**config.mk**
```make
export PLATFORM = ihp-sg13g2
export DESIGN_NAME = lsu
export DESIGN_NICKNAME = d
export VERILOG_FILES = /design/src/rtl/lsu_pkg.sv /design/src/rtl/lsu_align.sv /design/src/rtl/lsu.sv
export SDC_FILE = /design/constraint.sdc
export NUM_CORES = 1
export LEC_CHECK = 0
export BUFFER_PORTS_ARGS = -buffer_cell sg13g2_buf_4
export CORE_MARGIN = 17
export CORE_UTILIZATION = 50
export CTS_BUF_LIST = sg13g2_buf_16
export DETAILED_ROUTE_END_ITERATION = 12
export PLACE_DENSITY = 0.79
export SLEW_MARGIN = 20
export SYNTH_ARGS = -nofsm -noshare
export SYNTH_HDL_FRONTEND = slang
export SYNTH_SLANG_ARGS = --single-unit
```
**constraint.sdc**
```tcl
create_clock -name clk -period 1.5 [get_ports clk]
set_input_delay 0.225 -clock clk [delete_from_list [all_inputs] [get_ports clk]]
set_output_delay 0.225 -clock clk [all_outputs]
set_load 0.03 [all_outputs]
```
**src/rtl/lsu_pkg.sv**
```systemverilog
// lsu_pkg: state, access-size and funct3 definitions for the MEM-stage LSU.
// Misaligned-access trapping is built in when LSU_MISALIGN_CHECK_EN is defined.
package lsu_pkg;

    typedef enum logic [1:0] {
        IDLE = 2'b00,
        REQ  = 2'b01,
        WAIT = 2'b10,
        DONE = 2'b11
    } lsu_state_e;

    typedef enum logic [1:0] {
        SZ_B = 2'b00,
        SZ_H = 2'b01,
        SZ_W = 2'b10
    } lsu_size_e;

    localparam logic [2:0] F3_B  = 3'b000;
    localparam logic [2:0] F3_H  = 3'b001;
    localparam logic [2:0] F3_W  = 3'b010;
    localparam logic [2:0] F3_BU = 3'b100;
    localparam logic [2:0] F3_HU = 3'b101;

    localparam logic [1:0] RESULTSRC_LOAD = 2'b01;

    // Stores only know sb/sh; every other store code is a full word.
    function automatic lsu_size_e access_size(
        input logic [2:0] funct3,
        input logic       is_store
    );
        lsu_size_e sz;
        sz = SZ_W;
        if (is_store) begin
            if (funct3 == F3_B)
                sz = SZ_B;
            else if (funct3 == F3_H)
                sz = SZ_H;
        end else begin
            case (funct3)
                F3_B, F3_BU: sz = SZ_B;
                F3_H, F3_HU: sz = SZ_H;
                default:     sz = SZ_W;
            endcase
        end
        return sz;
    endfunction

    function automatic logic is_misaligned(
        input lsu_size_e  sz,
        input logic [1:0] off
    );
        return ((sz == SZ_H) && off[0]) ||
               ((sz == SZ_W) && (off != 2'b00));
    endfunction

endpackage

```
**src/rtl/lsu_align.sv**
```systemverilog
// lsu_align: combinational store lane replication/strobes and
// load shift plus sign/zero extension.
module lsu_align
    import lsu_pkg::*;
#(
    parameter int DATA_WIDTH = 32
) (
    input  logic [2:0]            i_st_funct3,
    input  logic [1:0]            i_st_off,
    input  logic [DATA_WIDTH-1:0] i_st_data,
    output logic [3:0]            o_st_be,
    output logic [DATA_WIDTH-1:0] o_st_wdata,
    input  logic [2:0]            i_ld_funct3,
    input  logic [1:0]            i_ld_off,
    input  logic [DATA_WIDTH-1:0] i_ld_word,
    output logic [DATA_WIDTH-1:0] o_ld_data
);

    lsu_size_e             w_st_size;
    lsu_size_e             w_ld_size;
    logic [4:0]            w_shamt;
    logic [DATA_WIDTH-1:0] w_shifted;

    assign w_st_size = access_size(i_st_funct3, 1'b1);
    assign w_ld_size = access_size(i_ld_funct3, 1'b0);

    // Store: replicate the datum into every lane it could land in.
    always_comb begin
        o_st_be    = 4'b1111;
        o_st_wdata = i_st_data;
        case (w_st_size)
            SZ_B: begin
                o_st_be    = 4'b0001 << i_st_off;
                o_st_wdata = {4{i_st_data[7:0]}};
            end
            SZ_H: begin
                o_st_be    = 4'b0011 << {i_st_off[1], 1'b0};
                o_st_wdata = {2{i_st_data[15:0]}};
            end
            default: begin
                o_st_be    = 4'b1111;
                o_st_wdata = i_st_data;
            end
        endcase
    end

    // Load: halfwords use lane off[1], words use the containing word.
    always_comb begin
        w_shamt = 5'd0;
        case (w_ld_size)
            SZ_B:    w_shamt = {i_ld_off, 3'b000};
            SZ_H:    w_shamt = {i_ld_off[1], 4'b0000};
            default: w_shamt = 5'd0;
        endcase
    end

    assign w_shifted = i_ld_word >> w_shamt;

    // Extend the shifted datum according to funct3.
    always_comb begin
        o_ld_data = w_shifted;
        case (i_ld_funct3)
            F3_B:
                o_ld_data = {{(DATA_WIDTH-8){w_shifted[7]}},
                             w_shifted[7:0]};
            F3_H:
                o_ld_data = {{(DATA_WIDTH-16){w_shifted[15]}},
                             w_shifted[15:0]};
            F3_BU:
                o_ld_data = {{(DATA_WIDTH-8){1'b0}},
                             w_shifted[7:0]};
            F3_HU:
                o_ld_data = {{(DATA_WIDTH-16){1'b0}},
                             w_shifted[15:0]};
            default:
                o_ld_data = w_shifted;
        endcase
    end

endmodule

```
**src/rtl/lsu.sv**
```systemverilog
// lsu: MEM-stage load/store unit; valid/ready data-memory master that
// stalls the pipeline per access. Optional trap: LSU_MISALIGN_CHECK_EN.
module lsu
    import lsu_pkg::*;
#(
    parameter int DATA_WIDTH = 32
) (
    input  logic                  clk,
    input  logic                  rst_n,
    input  logic                  memwrite_m,
    input  logic [1:0]            resultsrc_m,
    input  logic [2:0]            funct3_m,
    input  logic [DATA_WIDTH-1:0] aluresult_m,
    input  logic [DATA_WIDTH-1:0] writedata_m,
    output logic                  stall_m,
    output logic [DATA_WIDTH-1:0] readdata_m,
    output logic                  misalign_m,
    output logic                  mem_req_valid,
    input  logic                  mem_req_ready,
    output logic                  mem_req_we,
    output logic [DATA_WIDTH-1:0] mem_req_addr,
    output logic [DATA_WIDTH-1:0] mem_req_wdata,
    output logic [3:0]            mem_req_be,
    input  logic                  mem_resp_valid,
    input  logic [DATA_WIDTH-1:0] mem_resp_rdata
);

    lsu_state_e            r_state;
    lsu_state_e            w_state_nxt;
    logic                  w_access;
    logic                  w_mis;
    logic                  w_launch;
    logic                  w_mis_done;
    logic                  w_stall;
    logic                  w_req_valid;
    logic [3:0]            w_st_be;
    logic [DATA_WIDTH-1:0] w_st_wdata;
    logic [DATA_WIDTH-1:0] w_ld_data;

    logic                  r_req_we;
    logic [DATA_WIDTH-1:0] r_req_addr;
    logic [DATA_WIDTH-1:0] r_req_wdata;
    logic [3:0]            r_req_be;
    logic [2:0]            r_ld_funct3;
    logic [1:0]            r_ld_off;
    logic [DATA_WIDTH-1:0] r_readdata;
    logic                  r_misalign;

    assign w_access = memwrite_m | (resultsrc_m == RESULTSRC_LOAD);

`ifdef LSU_MISALIGN_CHECK_EN
    assign w_mis = is_misaligned(access_size(funct3_m, memwrite_m),
                                 aluresult_m[1:0]);
`else
    assign w_mis = 1'b0;
`endif

    assign w_launch   = (r_state == IDLE) & w_access & ~w_mis;
    assign w_mis_done = (r_state == IDLE) & w_access & w_mis;

    lsu_align #(
        .DATA_WIDTH (DATA_WIDTH)
    ) u_align (
        .i_st_funct3 (funct3_m),
        .i_st_off    (aluresult_m[1:0]),
        .i_st_data   (writedata_m),
        .o_st_be     (w_st_be),
        .o_st_wdata  (w_st_wdata),
        .i_ld_funct3 (r_ld_funct3),
        .i_ld_off    (r_ld_off),
        .i_ld_word   (mem_resp_rdata),
        .o_ld_data   (w_ld_data)
    );

    // Next-state, stall and request-valid decode.
    always_comb begin
        w_state_nxt = r_state;
        w_stall     = 1'b0;
        w_req_valid = 1'b0;
        case (r_state)
            IDLE: begin
                if (w_access) begin
                    w_stall     = 1'b1;
                    w_state_nxt = w_mis ? DONE : REQ;
                end
            end
            REQ: begin
                w_stall     = 1'b1;
                w_req_valid = 1'b1;
                if (mem_req_ready)
                    w_state_nxt = r_req_we ? DONE : WAIT;
            end
            WAIT: begin
                w_stall = 1'b1;
                if (mem_resp_valid)
                    w_state_nxt = DONE;
            end
            DONE: begin
                w_state_nxt = IDLE;
            end
        endcase
    end

    // State register; reset abandons any access in flight.
    always_ff @(posedge clk or negedge rst_n) begin
        if (!rst_n)
            r_state <= IDLE;
        else
            r_state <= w_state_nxt;
    end

    // Request fields, captured once in IDLE and held through REQ.
    always_ff @(posedge clk or negedge rst_n) begin
        if (!rst_n) begin
            r_req_we    <= 1'b0;
            r_req_addr  <= '0;
            r_req_wdata <= '0;
            r_req_be    <= 4'b0000;
            r_ld_funct3 <= 3'b000;
            r_ld_off    <= 2'b00;
        end else if (w_launch) begin
            r_req_we    <= memwrite_m;
            r_req_addr  <= {aluresult_m[DATA_WIDTH-1:2], 2'b00};
            r_req_wdata <= w_st_wdata;
            r_req_be    <= w_st_be;
            r_ld_funct3 <= funct3_m;
            r_ld_off    <= aluresult_m[1:0];
        end
    end

    // Load result register; holds between accesses.
    always_ff @(posedge clk or negedge rst_n) begin
        if (!rst_n)
            r_readdata <= '0;
        else if ((r_state == WAIT) && mem_resp_valid)
            r_readdata <= w_ld_data;
        else if (w_mis_done)
            r_readdata <= '0;
    end

    // Misalign flag is high only in the DONE cycle of a trapped access.
    always_ff @(posedge clk or negedge rst_n) begin
        if (!rst_n)
            r_misalign <= 1'b0;
        else
            r_misalign <= w_mis_done;
    end

    assign stall_m       = w_stall;
    assign readdata_m    = r_readdata;
    assign misalign_m    = r_misalign;
    assign mem_req_valid = w_req_valid;
    assign mem_req_we    = r_req_we;
    assign mem_req_addr  = r_req_addr;
    assign mem_req_wdata = r_req_wdata;
    assign mem_req_be    = r_req_be;

endmodule

```
**ihp-sg13g2_excerpts/config.mk**
```make
# Some lines of ihp-sg13g2/config.mk
# A value set with ?= is a default, which the design's own settings replace.
export DONT_USE_CELLS += \
sg13g2_lgcp_1 \
sg13g2_sighold \
sg13g2_slgcp_1 \
sg13g2_dfrbp_2
export MIN_ROUTING_LAYER    ?= Metal2
export MAX_ROUTING_LAYER    ?= Metal5
```
**ihp-sg13g2_excerpts/tech.lef**
```lef
# Some lines of ihp-sg13g2/lef/sg13g2_tech.lef
LAYER Metal1
  TYPE ROUTING ;
  DIRECTION HORIZONTAL ;
  PITCH 0.42 ;
  WIDTH 0.16 ;
END Metal1
LAYER Metal2
  TYPE ROUTING ;
  DIRECTION VERTICAL ;
  PITCH 0.48 ;
  WIDTH 0.20 ;
END Metal2
LAYER Metal3
  TYPE ROUTING ;
  DIRECTION HORIZONTAL ;
  PITCH 0.42 ;
  WIDTH 0.20 ;
END Metal3
LAYER Metal4
  TYPE ROUTING ;
  DIRECTION VERTICAL ;
  PITCH 0.48 ;
  WIDTH 0.20 ;
END Metal4
LAYER Metal5
  TYPE ROUTING ;
  DIRECTION HORIZONTAL ;
  PITCH 0.42 ;
  WIDTH 0.20 ;
END Metal5
# Some lines of ihp-sg13g2/lef/sg13g2_stdcell.lef
SITE CoreSite
  CLASS CORE ;
  SIZE 0.48 BY 3.78 ;
END CoreSite
```
**ihp-sg13g2_excerpts/setRC.tcl**
```tcl
# Some lines of ihp-sg13g2/setRC.tcl
# Resistance in kohm and capacitance in pF, per um of wire. Final timing uses extracted values instead.
set_layer_rc -layer Metal2 -resistance 2.53519E-03 -capacitance 1.69121E-04
set_layer_rc -layer Metal3 -resistance 1.54329E-03 -capacitance 1.82832E-04
set_layer_rc -layer Metal4 -resistance 6.31424E-04 -capacitance 1.66454E-04
set_layer_rc -layer Metal5 -resistance 6.84051E-04 -capacitance 8.57431E-05
set_wire_rc -signal -resistance 2.07259E-03 -capacitance 1.73072E-04
set_wire_rc -clock -resistance 2.48603E-03 -capacitance 1.44812E-04
```
**ihp-sg13g2_excerpts/cells.lib**
```liberty
/* Parts of the Liberty data used for synthesis and timing (excerpt, values as in the source). It
   holds, for a selection of cell families, the type with the most total area after synthesis (run
   1). It also covers part of the worst setup path after synthesis (run 1). Some of that path's arcs
   have their delay table, with only the index points near the path's slews and loads. Where several
   tables fit an arc's edges, the slowest sets its delay; tables that set no delay on this path are
   left out. Other cells, attributes and tables are omitted. */
/* ihp-sg13g2/lib/sg13g2_stdcell_typ_1p20V_25C.lib */
library (sg13g2_stdcell_typ_1p20V_25C) {
  delay_model : table_lookup;
  capacitive_load_unit (1,pf);
  leakage_power_unit : "1pW";
  time_unit : "1ns";
  voltage_unit : "1V";
  input_threshold_pct_fall : 50;
  input_threshold_pct_rise : 50;
  nom_temperature : 25;
  nom_voltage : 1.2;
  output_threshold_pct_fall : 50;
  output_threshold_pct_rise : 50;
  slew_lower_threshold_pct_fall : 20;
  slew_lower_threshold_pct_rise : 20;
  slew_upper_threshold_pct_fall : 80;
  slew_upper_threshold_pct_rise : 80;
  operating_conditions (sg13g2_stdcell_typ_1p20V_25C) {
    process : 1;
    temperature : 25;
    voltage : 1.2;
  }
  lu_table_template (TIMING_DELAY_7x7ds1) {
    variable_1 : input_net_transition;
    variable_2 : total_output_net_capacitance;
  }
  cell (sg13g2_a221oi_1) {
    area : 14.5152;
    pin (Y) {
      direction : "output";
      function : "!((A1*A2)+(B1*B2)+C1)";
      timing () {
        related_pin : "B1";
        timing_sense : negative_unate;
        timing_type : combinational;
        when : "(A1 * !A2 * B2 * !C1)";
        cell_fall (TIMING_DELAY_7x7ds1) {
          index_1 ("0.0966, 0.174, 0.3294");
          index_2 ("0.001, 0.0234");
          values ( \
            "0.0772352, 0.182867", \
            "0.0973099, 0.22022", \
            "0.125271, 0.279726" \
          );
        }
      }
      timing () {
        related_pin : "B2";
        timing_sense : negative_unate;
        timing_type : combinational;
        when : "(A1 * !A2 * B1 * !C1)";
        cell_rise (TIMING_DELAY_7x7ds1) {
          index_1 ("0.0186, 0.0966");
          index_2 ("0.001, 0.0234, 0.039");
          values ( \
            "0.107336, 0.3069, 0.444153", \
            "0.136267, 0.33759, 0.475176" \
          );
        }
      }
    }
    pin (A1) {
      direction : "input";
      capacitance : 0.00296655;
    }
    pin (A2) {
      direction : "input";
      capacitance : 0.00300247;
    }
    pin (B1) {
      direction : "input";
      capacitance : 0.00292453;
    }
    pin (B2) {
      direction : "input";
      capacitance : 0.00302059;
    }
    pin (C1) {
      direction : "input";
      capacitance : 0.0028559;
    }
  }
  cell (sg13g2_buf_4) {
    area : 14.5152;
    pin (X) {
      direction : "output";
      function : "A";
      timing () {
        related_pin : "A";
        timing_sense : positive_unate;
        timing_type : combinational;
        cell_fall (TIMING_DELAY_7x7ds1) {
          index_1 ("0.0186, 0.0966, 0.174");
          index_2 ("0.001, 0.0936");
          values ( \
            "0.0624446, 0.126646", \
            "0.0998451, 0.165055", \
            "0.124525, 0.191821" \
          );
        }
      }
    }
    pin (A) {
      direction : "input";
      capacitance : 0.00370215;
    }
  }
  cell (sg13g2_dfrbpq_1) {
    area : 48.9888;
    cell_leakage_power : 510.516;
    pin (Q) {
      direction : "output";
      function : "IQ";
      timing () {
        related_pin : "CLK";
        timing_sense : non_unate;
        timing_type : rising_edge;
        cell_rise (TIMING_DELAY_7x7ds1) {
          index_1 ("0.0186, 0.0966, 0.174");
          index_2 ("0.001, 0.0234");
          values ( \
            "0.156312, 0.221556", \
            "0.193883, 0.259702", \
            "0.219552, 0.28525" \
          );
        }
      }
    }
    pin (CLK) {
      direction : "input";
      capacitance : 0.00276968;
    }
    pin (D) {
      direction : "input";
      capacitance : 0.00141962;
    }
    pin (RESET_B) {
      direction : "input";
      capacitance : 0.00508666;
    }
    ff (IQ,IQN) {
      clear : "RESET_B'";
      clocked_on : "CLK";
      next_state : "D";
    }
  }
  cell (sg13g2_mux2_1) {
    area : 18.144;
    cell_leakage_power : 246.339;
    pin (X) {
      direction : "output";
      function : "(!S*A0)+(S*A1)";
      timing () {
        related_pin : "S";
        timing_sense : negative_unate;
        timing_type : combinational;
        when : "(A0 * !A1)";
        cell_fall (TIMING_DELAY_7x7ds1) {
          index_1 ("0.0186, 0.0966");
          index_2 ("0.001, 0.0234, 0.039");
          values ( \
            "0.138607, 0.204684, 0.240811", \
            "0.171992, 0.237997, 0.274246" \
          );
        }
      }
    }
    pin (A0) {
      direction : "input";
      capacitance : 0.00278055;
    }
    pin (A1) {
      direction : "input";
      capacitance : 0.00288461;
    }
    pin (S) {
      direction : "input";
      capacitance : 0.00505031;
    }
  }
  cell (sg13g2_nand2_1) {
    area : 7.2576;
    cell_leakage_power : 81.2456;
    pin (Y) {
      direction : "output";
      function : "!(A*B)";
    }
    pin (A) {
      direction : "input";
      capacitance : 0.00288593;
    }
    pin (B) {
      direction : "input";
      capacitance : 0.00297812;
    }
  }
  cell (sg13g2_nand2b_2) {
    area : 14.5152;
    pin (Y) {
      direction : "output";
      function : "!(!A_N*B)";
      timing () {
        related_pin : "A_N";
        timing_sense : positive_unate;
        timing_type : combinational;
        cell_rise (TIMING_DELAY_7x7ds1) {
          index_1 ("0.0186, 0.0966");
          index_2 ("0.001, 0.0468, 0.078");
          values ( \
            "0.0679004, 0.13623, 0.179769", \
            "0.107314, 0.176272, 0.219833" \
          );
        }
      }
    }
    pin (A_N) {
      direction : "input";
      capacitance : 0.00219968;
    }
    pin (B) {
      direction : "input";
      capacitance : 0.00561566;
    }
  }
  cell (sg13g2_o21ai_1) {
    area : 9.072;
    cell_leakage_power : 126.64;
    pin (Y) {
      direction : "output";
      function : "!((A1+A2)*B1)";
    }
    pin (A1) {
      direction : "input";
      capacitance : 0.00337155;
    }
    pin (A2) {
      direction : "input";
      capacitance : 0.0033406;
    }
    pin (B1) {
      direction : "input";
      capacitance : 0.00320963;
    }
  }
}
```
=== Yosys cells after proc, flatten, opt, wreduce, memory -nomap -nowiden ===
Cells that the tools add are included.
W data, S select, Z words.

* Bits in registers: 106
* Bits in latches: 0
* Bits in writable memories: 0
* Bits in read-only memories: 0
* Input port bits: 106
* Output and inout port bits: 104
* Logic and storage cells: 52
* Memories: 0

* $add $sub $neg: 0
* Multiply operators: 0
* Divide/modulo/power cells: 0
* $lt $le $gt $ge: 0
* Equal/unequal tests: 13
* Shifts and indexed selects: 3
* Mux-type cells: 16
* Bitwise operators: 2
* Reductions and logical operators: 10

{| class="wikitable"
|+ Operator list
! operator !! number
|-
| $pmux W32 S4 || 1
|-
| $pmux W32 S2 || 1
|-
| $mux W32 || 1
|-
| $shr A32 B5 Y32 || 1
|-
| $mux W2 || 5
|-
| $pmux W5 S2 || 1
|-
| $eq A2 B1 Y1 const B || 4
|-
| $pmux W2 S4 || 1
|-
| $pmux W4 S2 || 1
|-
| $eq A3 B1 Y1 const B || 2
|-
| $eq A3 B3 Y1 const B || 2
|-
| $logic_not A2 Y1 || 3
|-
| $logic_not A3 Y1 || 2
|-
| $ne A2 B2 Y1 const B || 3
|-
| $reduce_or A2 Y1 || 3
|-
| $eq A2 B2 Y1 const B || 2
|-
| $pmux W2 S2 || 1
|-
| $shl A1 B2 Y4 const A || 1
|-
| $shl A2 B2 Y4 const A || 1
|-
| $mux W1 || 3
|-
| $reduce_and A3 Y1 || 1
|-
| $pmux W1 S2 || 1
|-
| $and A1 B1 Y1 || 1
|-
| $logic_and A1 B1 Y1 || 1
|-
| $or A1 B1 Y1 || 1
|}

=== Logic depth before layout (Yosys ltp) ===
Gate-level depths: netlist (run 1).

* Depth after elaboration: 8
* Depth in mapped cells: 8
* Gate-level depth less buffers: 5

=== Cells and area by module ===
A second synthesis (run 1) with hierarchy kept.

* Cell total of the unflattened synthesis: 402
* Area, all modules: 9418.6 µm²

{| class="wikitable"
|+ Modules (own cells, without submodules)
! module !! instances !! cells an instance !! area an instance (µm²)
|-
| lsu || 1 || 241 || 7576.9
|-
| lsu_align || 1 || 161 || 1841.6
|}

=== Least setup slack after synthesis (run 1) ===
Ideal clock, no wire load.

* Path kind: flip-flop to flip-flop
* Start point: register r_ld_funct3[0]
* End point: register r_readdata[21], in the netlist readdata_m[21]
* Library setup time: 0.126 ns
* Arrival: 1.003 ns
* Required time: 1.374 ns
* Setup slack: 0.370 ns
* Cell stages (with the launch flop): 8
* Path buffers: 2
* Clock period less this slack: 1.130 ns
* Cells stage by stage: dfrbpq_1 -> nand2b_2 -> mux2_1 -> a221oi_1 -> a221oi_1 -> buf_4 -> buf_16 -> a22oi_1

* Cells in the longest elaborated chain, start to end: 8
* Elaborated cells between the ends (all ways): 13

{| class="wikitable"
|+ RTL lines
! what !! line !! RTL
|-
| from (decl) || lsu.sv:44 || <nowiki>logic [2:0] r_ld_funct3;</nowiki>
|-
| from (signal assigned) || lsu.sv:126 || <nowiki>r_ld_funct3 <= funct3_m;</nowiki>
|-
| $eq A3 B1 Y1, or another cell as far along || lsu_pkg.sv:39, lsu_align.sv:62 ||
|-
| $reduce_or A2 Y1 || lsu_pkg.sv:39 || <nowiki>case (funct3)</nowiki>
|-
| $pmux W2 S2 || lsu_pkg.sv:39 ||
|-
| $eq A2 B1 Y1 or $logic_not A2 Y1 (tied branches) || lsu_align.sv:50 || <nowiki>case (w_ld_size)</nowiki>
|-
| $pmux W5 S2 || lsu_align.sv:50 ||
|-
| $shr A32 B5 Y32 || lsu_align.sv:57 || <nowiki>assign w_shifted = i_ld_word >> w_shamt;</nowiki>
|-
| $pmux W32 S4 * || lsu_align.sv:62 || <nowiki>case (i_ld_funct3)</nowiki>
|-
| $mux W32 * || lsu.sv:135 || <nowiki>else if ((r_state == WAIT) && mem_resp_valid)</nowiki>
|-
| to (signal assigned) || lsu.sv:136 || <nowiki>r_readdata <= w_ld_data;</nowiki>
|-
| to (decl) || lsu.sv:46 || <nowiki>logic [DATA_WIDTH-1:0] r_readdata;</nowiki>
|}

Every way passes the cells marked *; elsewhere a longest branch is shown, timed or not. The select of a mux whose other input is x is not followed.
A chain may end at the register's enable or synchronous reset.

=== Worst setup path in the final report (run 1) ===
* Start point: register r_state[1]
* End point: register r_readdata[20], in the netlist readdata_m[20]

* Cells in the longest elaborated chain, start to end: 2

{| class="wikitable"
|+ RTL lines
! what !! line !! RTL
|-
| from (decl) || lsu.sv:28 || <nowiki>lsu_state_e r_state;</nowiki>
|-
| from (signal assigned) || lsu.sv:109 || <nowiki>r_state <= w_state_nxt;</nowiki>
|-
| $eq A2 B2 Y1 || lsu.sv:135 ||
|-
| $logic_and A1 B1 Y1 || lsu.sv:135 ||
|}

No other way between the ends.

=== The excerpt's cells in the synthesized netlist (run 1) ===
{| class="wikitable"
|+ Cells by type
! library cell !! number !! total area (µm²)
|-
| dfrbpq_1 || 106 || 5192.8
|-
| mux2_1 || 69 || 1251.9
|-
| nand2_1 || 60 || 435.5
|-
| o21ai_1 || 39 || 353.8
|-
| a221oi_1 || 2 || 29.0
|-
| buf_4 || 1 || 14.5
|-
| nand2b_2 || 1 || 14.5
|-
| types not in the excerpt (19) || 162 || 1508.6
|-
| total || 440 || 8800.7
|}

=== Worst setup path after synthesis (run 1), arc by arc ===
Ideal clock, no wire load.

* Path kind: flip-flop to flip-flop
* Launch clock arrival: 0.0000 ns

{| class="wikitable"
|+ Arcs
! library cell !! pins !! transitions !! input slew (ns) !! fanout !! load capacitance (pF) !! arc delay (ns)
|-
| dfrbpq_1 || CLK -> Q || rise -> rise || 0.0000 || 5 || 0.0141 || 0.1854
|-
| nand2b_2 || A_N -> Y || rise -> rise || 0.0673 || 3 || 0.0109 || 0.1073
|-
| mux2_1 || S -> X || rise -> fall || 0.0413 || 1 || 0.0030 || 0.1541
|-
| a221oi_1 || B2 -> Y || fall -> rise || 0.0350 || 3 || 0.0090 || 0.1843
|-
| a221oi_1 || B1 -> Y || rise -> fall || 0.1802 || 1 || 0.0036 || 0.1125
|-
| buf_4 || A -> X || fall -> fall || 0.0888 || 7 || 0.0342 || 0.1194
|-
| buf_16 || A -> X || fall -> fall || 0.0424 || 10 || 0.0291 || 0.0794
|-
| a22oi_1 || B1 -> Y || fall -> rise || 0.0222 || 1 || 0.0014 || 0.0609
|}

* Arrival: 1.0034 ns
* Required time: 1.3735 ns
* Setup slack: 0.3702 ns

==> results.yml, run 1 <==
sta:
  worst_pin_slew_ns: 0.353
  setup_tns_ns: 0
  drv_fanout: 1
  hold_violations: 0
  setup_viol_count_final: 0
  rsz0062_at_grt: "no"
  clock_skew_ns: 0.0106
  slew_viol_final: 0
  min_period_ns: 1.36
  hold_ws_ns: 0.182
  max_freq_ghz: 0.736
  slew_headroom_pct: 85.9
  timing.final.crit_share_pct: 90.6
  layout_setup_ws_ns: 0.141
detailed_routing:
  dr.max_layer_used: "Metal4"
  route.metal4.wl_um: 354
  drt_iter0_drc: 209
  drt_pre_antenna_iters: 4
  drt-metal2-wl_um: 10600
  ant_nets: 0
  drc_errors: 0
  wl_metal3_um: 10100
  detail_route.wl_per_cell_um: 29.7
  routed_wl_um: 21000
  dr_total_vias: 4060
  via_per_inst: 5.73
synthesis:
  ys_seq_area_share_pct: 59.0
  syn_area_um2: 8800
  synth_warnings: 1
  avgSynthCellArea_um2: 20.0
  synth_top_flop_cell: "dfrbpq_1"
  yosysUniqueCellTypes: 26
  postSynthCellCount: 440
  synth-seq-cells: 106
die:
  fp.dieArea_um2: 27800
  core-area_um2: 17000
  row_count: 34
  start_util_pct: 51.9
  taps: 0
  ios: 210
  die_w_um: 167
  die_y_um: 167
hold_path:
  min_path_cells: 3
  hp-class: "in -> reg"
run:
  maxCapViolCount: 0
clock_network:
  cts_made_buffers: 17
  hold_buffers: 0
  clock_sinks: 106
  post_cts_resize_count: 0
  clk_latency_ns: 0.22
  tritoncts: "done"
  clkTransAtPathRegs_ns: 0.03
  clk_path_buf_depth: 2
  root_buffer: "buf_16"
  cts_setup_buffers: 0
  htree_levels: 4
outcome:
  status: "finished, violations left"
  violations: "fanout limit"
critical_path:
  worstPathRequired_ns: 1.58
  crit_chain: "nor2b_1, nand2_1, a221oi_1, buf_1, a22oi_1"
  critPathMaxStageDelay_ns: 0.29
  critPathCaptureType: "register"
  cp.arrival_ns: 1.44
  crit_fanout: 7
  cp_slowest_cell: "a221oi_1"
  cp-start-kind: "register"
  critPathKind: "reg -> reg"
  r2r_cells: 5
power:
  power_density_nw_per_um2: 1060
  p_leak_nw: 388
  power_mw: 13.7
  vdd_drop_max_uv: 20500
placed_design:
  hpwl_um: 17400
  port_buffers: 206
  gp_congestion: 0.611
  dp_worst_setup_slack_ns: 0.188
finish:
  layout-drive-gt1-share_pct: 33.3
  synthToLayoutAreaGrowth_pct: 46.0
  fin_nets: 810
  final_util_pct: 75.7
  n_antenna_cell: 0
global_routing:
  antenna_found_initial: 0
  grt_overflow_total: 0
  grt_pass1_vias: 4322
  grtUsageTotal_pct: 10.3
  grt_max_degree: 17
  grt_pass1_wl_um: 32000
## critical path: cells and delay by family (launching register included)
kind                   cells  cell delay [ns]
buffers and inverters      1             0.21
and+or+nand+nor            2             0.40
DFF                        1             0.22
AOI/OAI and AO/OA          2             0.38
## cells by family after synthesis
family	count (synthesis)	synth area share, %
simple gates	112	10.4
flops	106	59.0
compound gates	90	10.1
mux	73	15.5
buf+inv	58	4.87
other cells	1	0.0825
## registers in the layout (all words and copies together), names as in the netlist
register,cells
mem_req_wdata,32
readdata_m,32
mem_req_addr,30
mem_req_be,4
r_ld_funct3,3
r_ld_off,2
r_state,2
mem_req_we,1
## worst paths after layout
check,start,endpoint,slack [ns]
max,r_state[1],readdata_m[20],0.14
min,mem_resp_rdata[29],readdata_m[29],0.18
max reg2reg,r_state[1],readdata_m[20],0.14
min reg2reg,mem_req_wdata[29],mem_req_wdata[29],0.28
max in group asynchronous,rst_n,mem_req_addr[31],0.80
min in group asynchronous,rst_n,mem_req_wdata[22],0.23
## synth_stat cells (4+ instances only)
cell,n,area (um^2)
a21o_1,4,50.8
a21oi_1,20,181
a22oi_1,25,271
buf_1,27,196
buf_2,4,36.3
dfrbpq_1,106,5190
inv_1,25,136
mux2_1,69,1250
nand2_1,60,435
nand2b_1,11,99.8
nand3_1,9,81.6
nor2_1,4,29.0
nor2b_1,21,191
o21ai_1,39,354
## power by group
part | switching, mW | total [mW] | internal (mW)
clock network | 0.792 | 2.44 | 1.65
logic | 2.53 | 4.95 | 2.42
registers | 0.564 | 6.26 | 5.70
## layer usage
layer	GRT usage (%)	up-vias
Metal5	0	-
Metal1	-	2123
Metal3	17.3	73
Metal4	0	0
Metal2	24.7	1864
## per-stage QoR
step	cell area, um^2	std cells
after floorplan	8820	442
after global placement	12000	685
after detailed placement	12000	685
after CTS	12800	708
after global routing	12800	708
final	12800	708
## final cells by class
class / instances / area [um^2]
fill: 673 / 4120
timing repair buffer: 276 / 3520
clock inverter: 6 / 32.7
clock buffer: 17 / 771
multi-input combinational: 275 / 3170
sequential: 106 / 5190
inverter: 25 / 136
tie: 3 / 21.8
## cells in the final DEF (no fill, tap or decap), drive strengths merged
master / count
buf: 293
nand3b: 1
nand2: 60
o21ai: 39
inv: 31
nor2: 4
and2: 1
tielo: 3
mux2: 71
mux4: 2
nor3: 3
a22oi: 25
a221oi: 2
nor2b: 21
nand3: 9
a21oi: 20
dfrbpq: 106
nor4: 1
a21o: 4
nand2b: 12
Power figures use the tool's default switching activity.
==> run 2: changes to the inputs <==
--- a/config.mk
+++ b/config.mk
@@ -10,7 +10,7 @@
 export CORE_UTILIZATION = 50
 export CTS_BUF_LIST = sg13g2_buf_16
 export DETAILED_ROUTE_END_ITERATION = 12
-export PLACE_DENSITY = 0.79
+export PLACE_DENSITY = 0.82
 export SLEW_MARGIN = 20
 export SYNTH_ARGS = -nofsm -noshare
 export SYNTH_HDL_FRONTEND = slang
==> run 2 against run 1 <==
The flow still finishes with violations (fanout limit); combinational power grew 1%; core utilization is essentially flat; wire length grew 3.0%; critical endpoint is now readdata_m[5]; critical path depth grew 1; count of clock-buffer cells in the layout is the same; non-clock buffer count shrank 3; worst hold slack gained 0.0074 ns; clock skew shrank 0.0011 ns; sequential share of layout area is essentially flat; sequential power is essentially flat.
==> results.yml, run 2 (same netlist as run 1, synthesis figures left out) <==
power:
  power_density_nw_per_um2: 1070
  p_leak_nw: 391
  power_mw: 13.7
  vdd_drop_max_uv: 10100
critical_path:
  critPathKind: "reg -> reg"
  worstPathRequired_ns: 1.60
  cp-start-kind: "register"
  r2r_setup_slack_ns: 0.17
  cp.arrival_ns: 1.43
  crit_path_end: "readdata_m[5]"
  r2r_end: "readdata_m[5]"
  crit_start: "r_ld_funct3[1]"
  critPathCaptureType: "register"
  rr_startpoint: "r_ld_funct3[1]"
  r2r_cells: 6
  crit_fanout: 8
clock_network:
  post_cts_resize_count: 0
  clk_path_buf_depth: 2
  htree_levels: 4
  clkTransAtPathRegs_ns: 0.03
  cts_setup_buffers: 0
  tritoncts: "done"
  clk_latency_ns: 0.22
  root_buffer: "buf_16"
  cts_made_buffers: 17
  clock_sinks: 106
  hold_buffers: 0
die:
  die_w_um: 167
  taps: 0
  fp.dieArea_um2: 27800
  core-area_um2: 17000
  row_count: 34
  die_y_um: 167
  ios: 210
  start_util_pct: 51.9
global_routing:
  grt_overflow_total: 0
  grt_pass1_wl_um: 32400
  grtUsageTotal_pct: 10.4
  antenna_found_initial: 0
  grt_pass1_vias: 4396
  grt_max_degree: 17
detailed_routing:
  ant_nets: 0
  detail_route.wl_per_cell_um: 30.7
  drt-metal2-wl_um: 11100
  via_per_inst: 5.80
  routed_wl_um: 21600
  drt_pre_antenna_iters: 4
  drc_errors: 0
  dr_total_vias: 4090
  wl_metal3_um: 10100
  drt_iter0_drc: 258
  route.metal4.wl_um: 402
sta:
  worst_pin_slew_ns: 0.329
  drv_fanout: 1
  timing.final.crit_share_pct: 88.9
  min_period_ns: 1.33
  clock_skew_ns: 0.00951
  setup_viol_count_final: 0
  rsz0062_at_grt: "no"
  slew_headroom_pct: 86.9
  hold_violations: 0
  max_freq_ghz: 0.750
  slew_viol_final: 0
  setup_tns_ns: 0
  hold_ws_ns: 0.190
hold_path:
  hp-class: "in -> reg"
  hp-start: "mem_resp_rdata[22]"
finish:
  synthToLayoutAreaGrowth_pct: 45.9
  design_area_um2: 12800
  n_antenna_cell: 0
  final_util_pct: 75.7
  num-fill-cells: 664
  layout-drive-gt1-share_pct: 33.5
  fin_nets: 807
  layout_common_cells: "buf_4 (207), dfrbpq_1 (106), mux2_1 (69), nand2_1 (60), buf_1 (58)"
  final_common_cell: "buf_4"
outcome:
  violations: "fanout limit"
  status: "finished, violations left"
placed_design:
  port_buffers: 206
  gp_congestion: 0.609
  hpwl_um: 17800
  dpl_cell_area_um2: 12000
run:
  maxCapViolCount: 0
-- run 2: cell types whose count changed in the layout (fill, tap and decap cells not counted), sizes merged --
cell  delta
buf      -3
-- run 2: how the worst min path moves through the flow --
stage / cells after the start / end
floorplan: 2 / r_ld_off[1]
global placement: 2 / mem_req_wdata[16]
detailed placement: 2 / mem_req_wdata[27]
CTS: 3 / readdata_m[22]
global route: 2 / mem_req_addr[23]
finish: 3 / readdata_m[22]
-- run 2: routing by layer --
metal / vias up / GRT usage, % / part of all wire (%)
Metal1: 2124 / - / -
Metal2: 1890 / 26.2 / 51
Metal3: 70 / 16.7 / 47
Metal4: 6 / 0 / 1.9
Metal5: - / 0 / 0.074
-- run 2: power breakdown --
part	internal, mW	switching, mW
sequential	5.70	0.558
clock	1.65	0.814
combinational	2.44	2.57
-- run 2: critical path, stage by stage, from the launching register on --
cell      delay (ns)
dfrbpq_1        0.25
nand2b_1        0.12
buf_1           0.14
buf_1           0.24
mux2_1          0.22
mux2_1          0.13
mux2_1          0.11
-- run 2: area by class of cell --
type / count / area, um^2 / share of cell area, %
Sequential cell: 106 / 5190 / 40.4
Timing Repair Buffer: 273 / 3510 / 27.4
Multi-Input combinational cell: 275 / 3170 / 24.7
Clock buffer: 17 / 771 / 6.01
Inverter: 25 / 136 / 1.06
Clock inverter: 6 / 32.7 / 0.254
Tie cell: 3 / 21.8 / 0.170
-- run 2: per-stage QoR --
step	std cells	setup slack, ns
after floorplan	442	0.370
after global placement	679	0.159
after detailed placement	680	0.00913
after CTS	703	0.0750
after global routing	705	0.0478
final	705	0.166
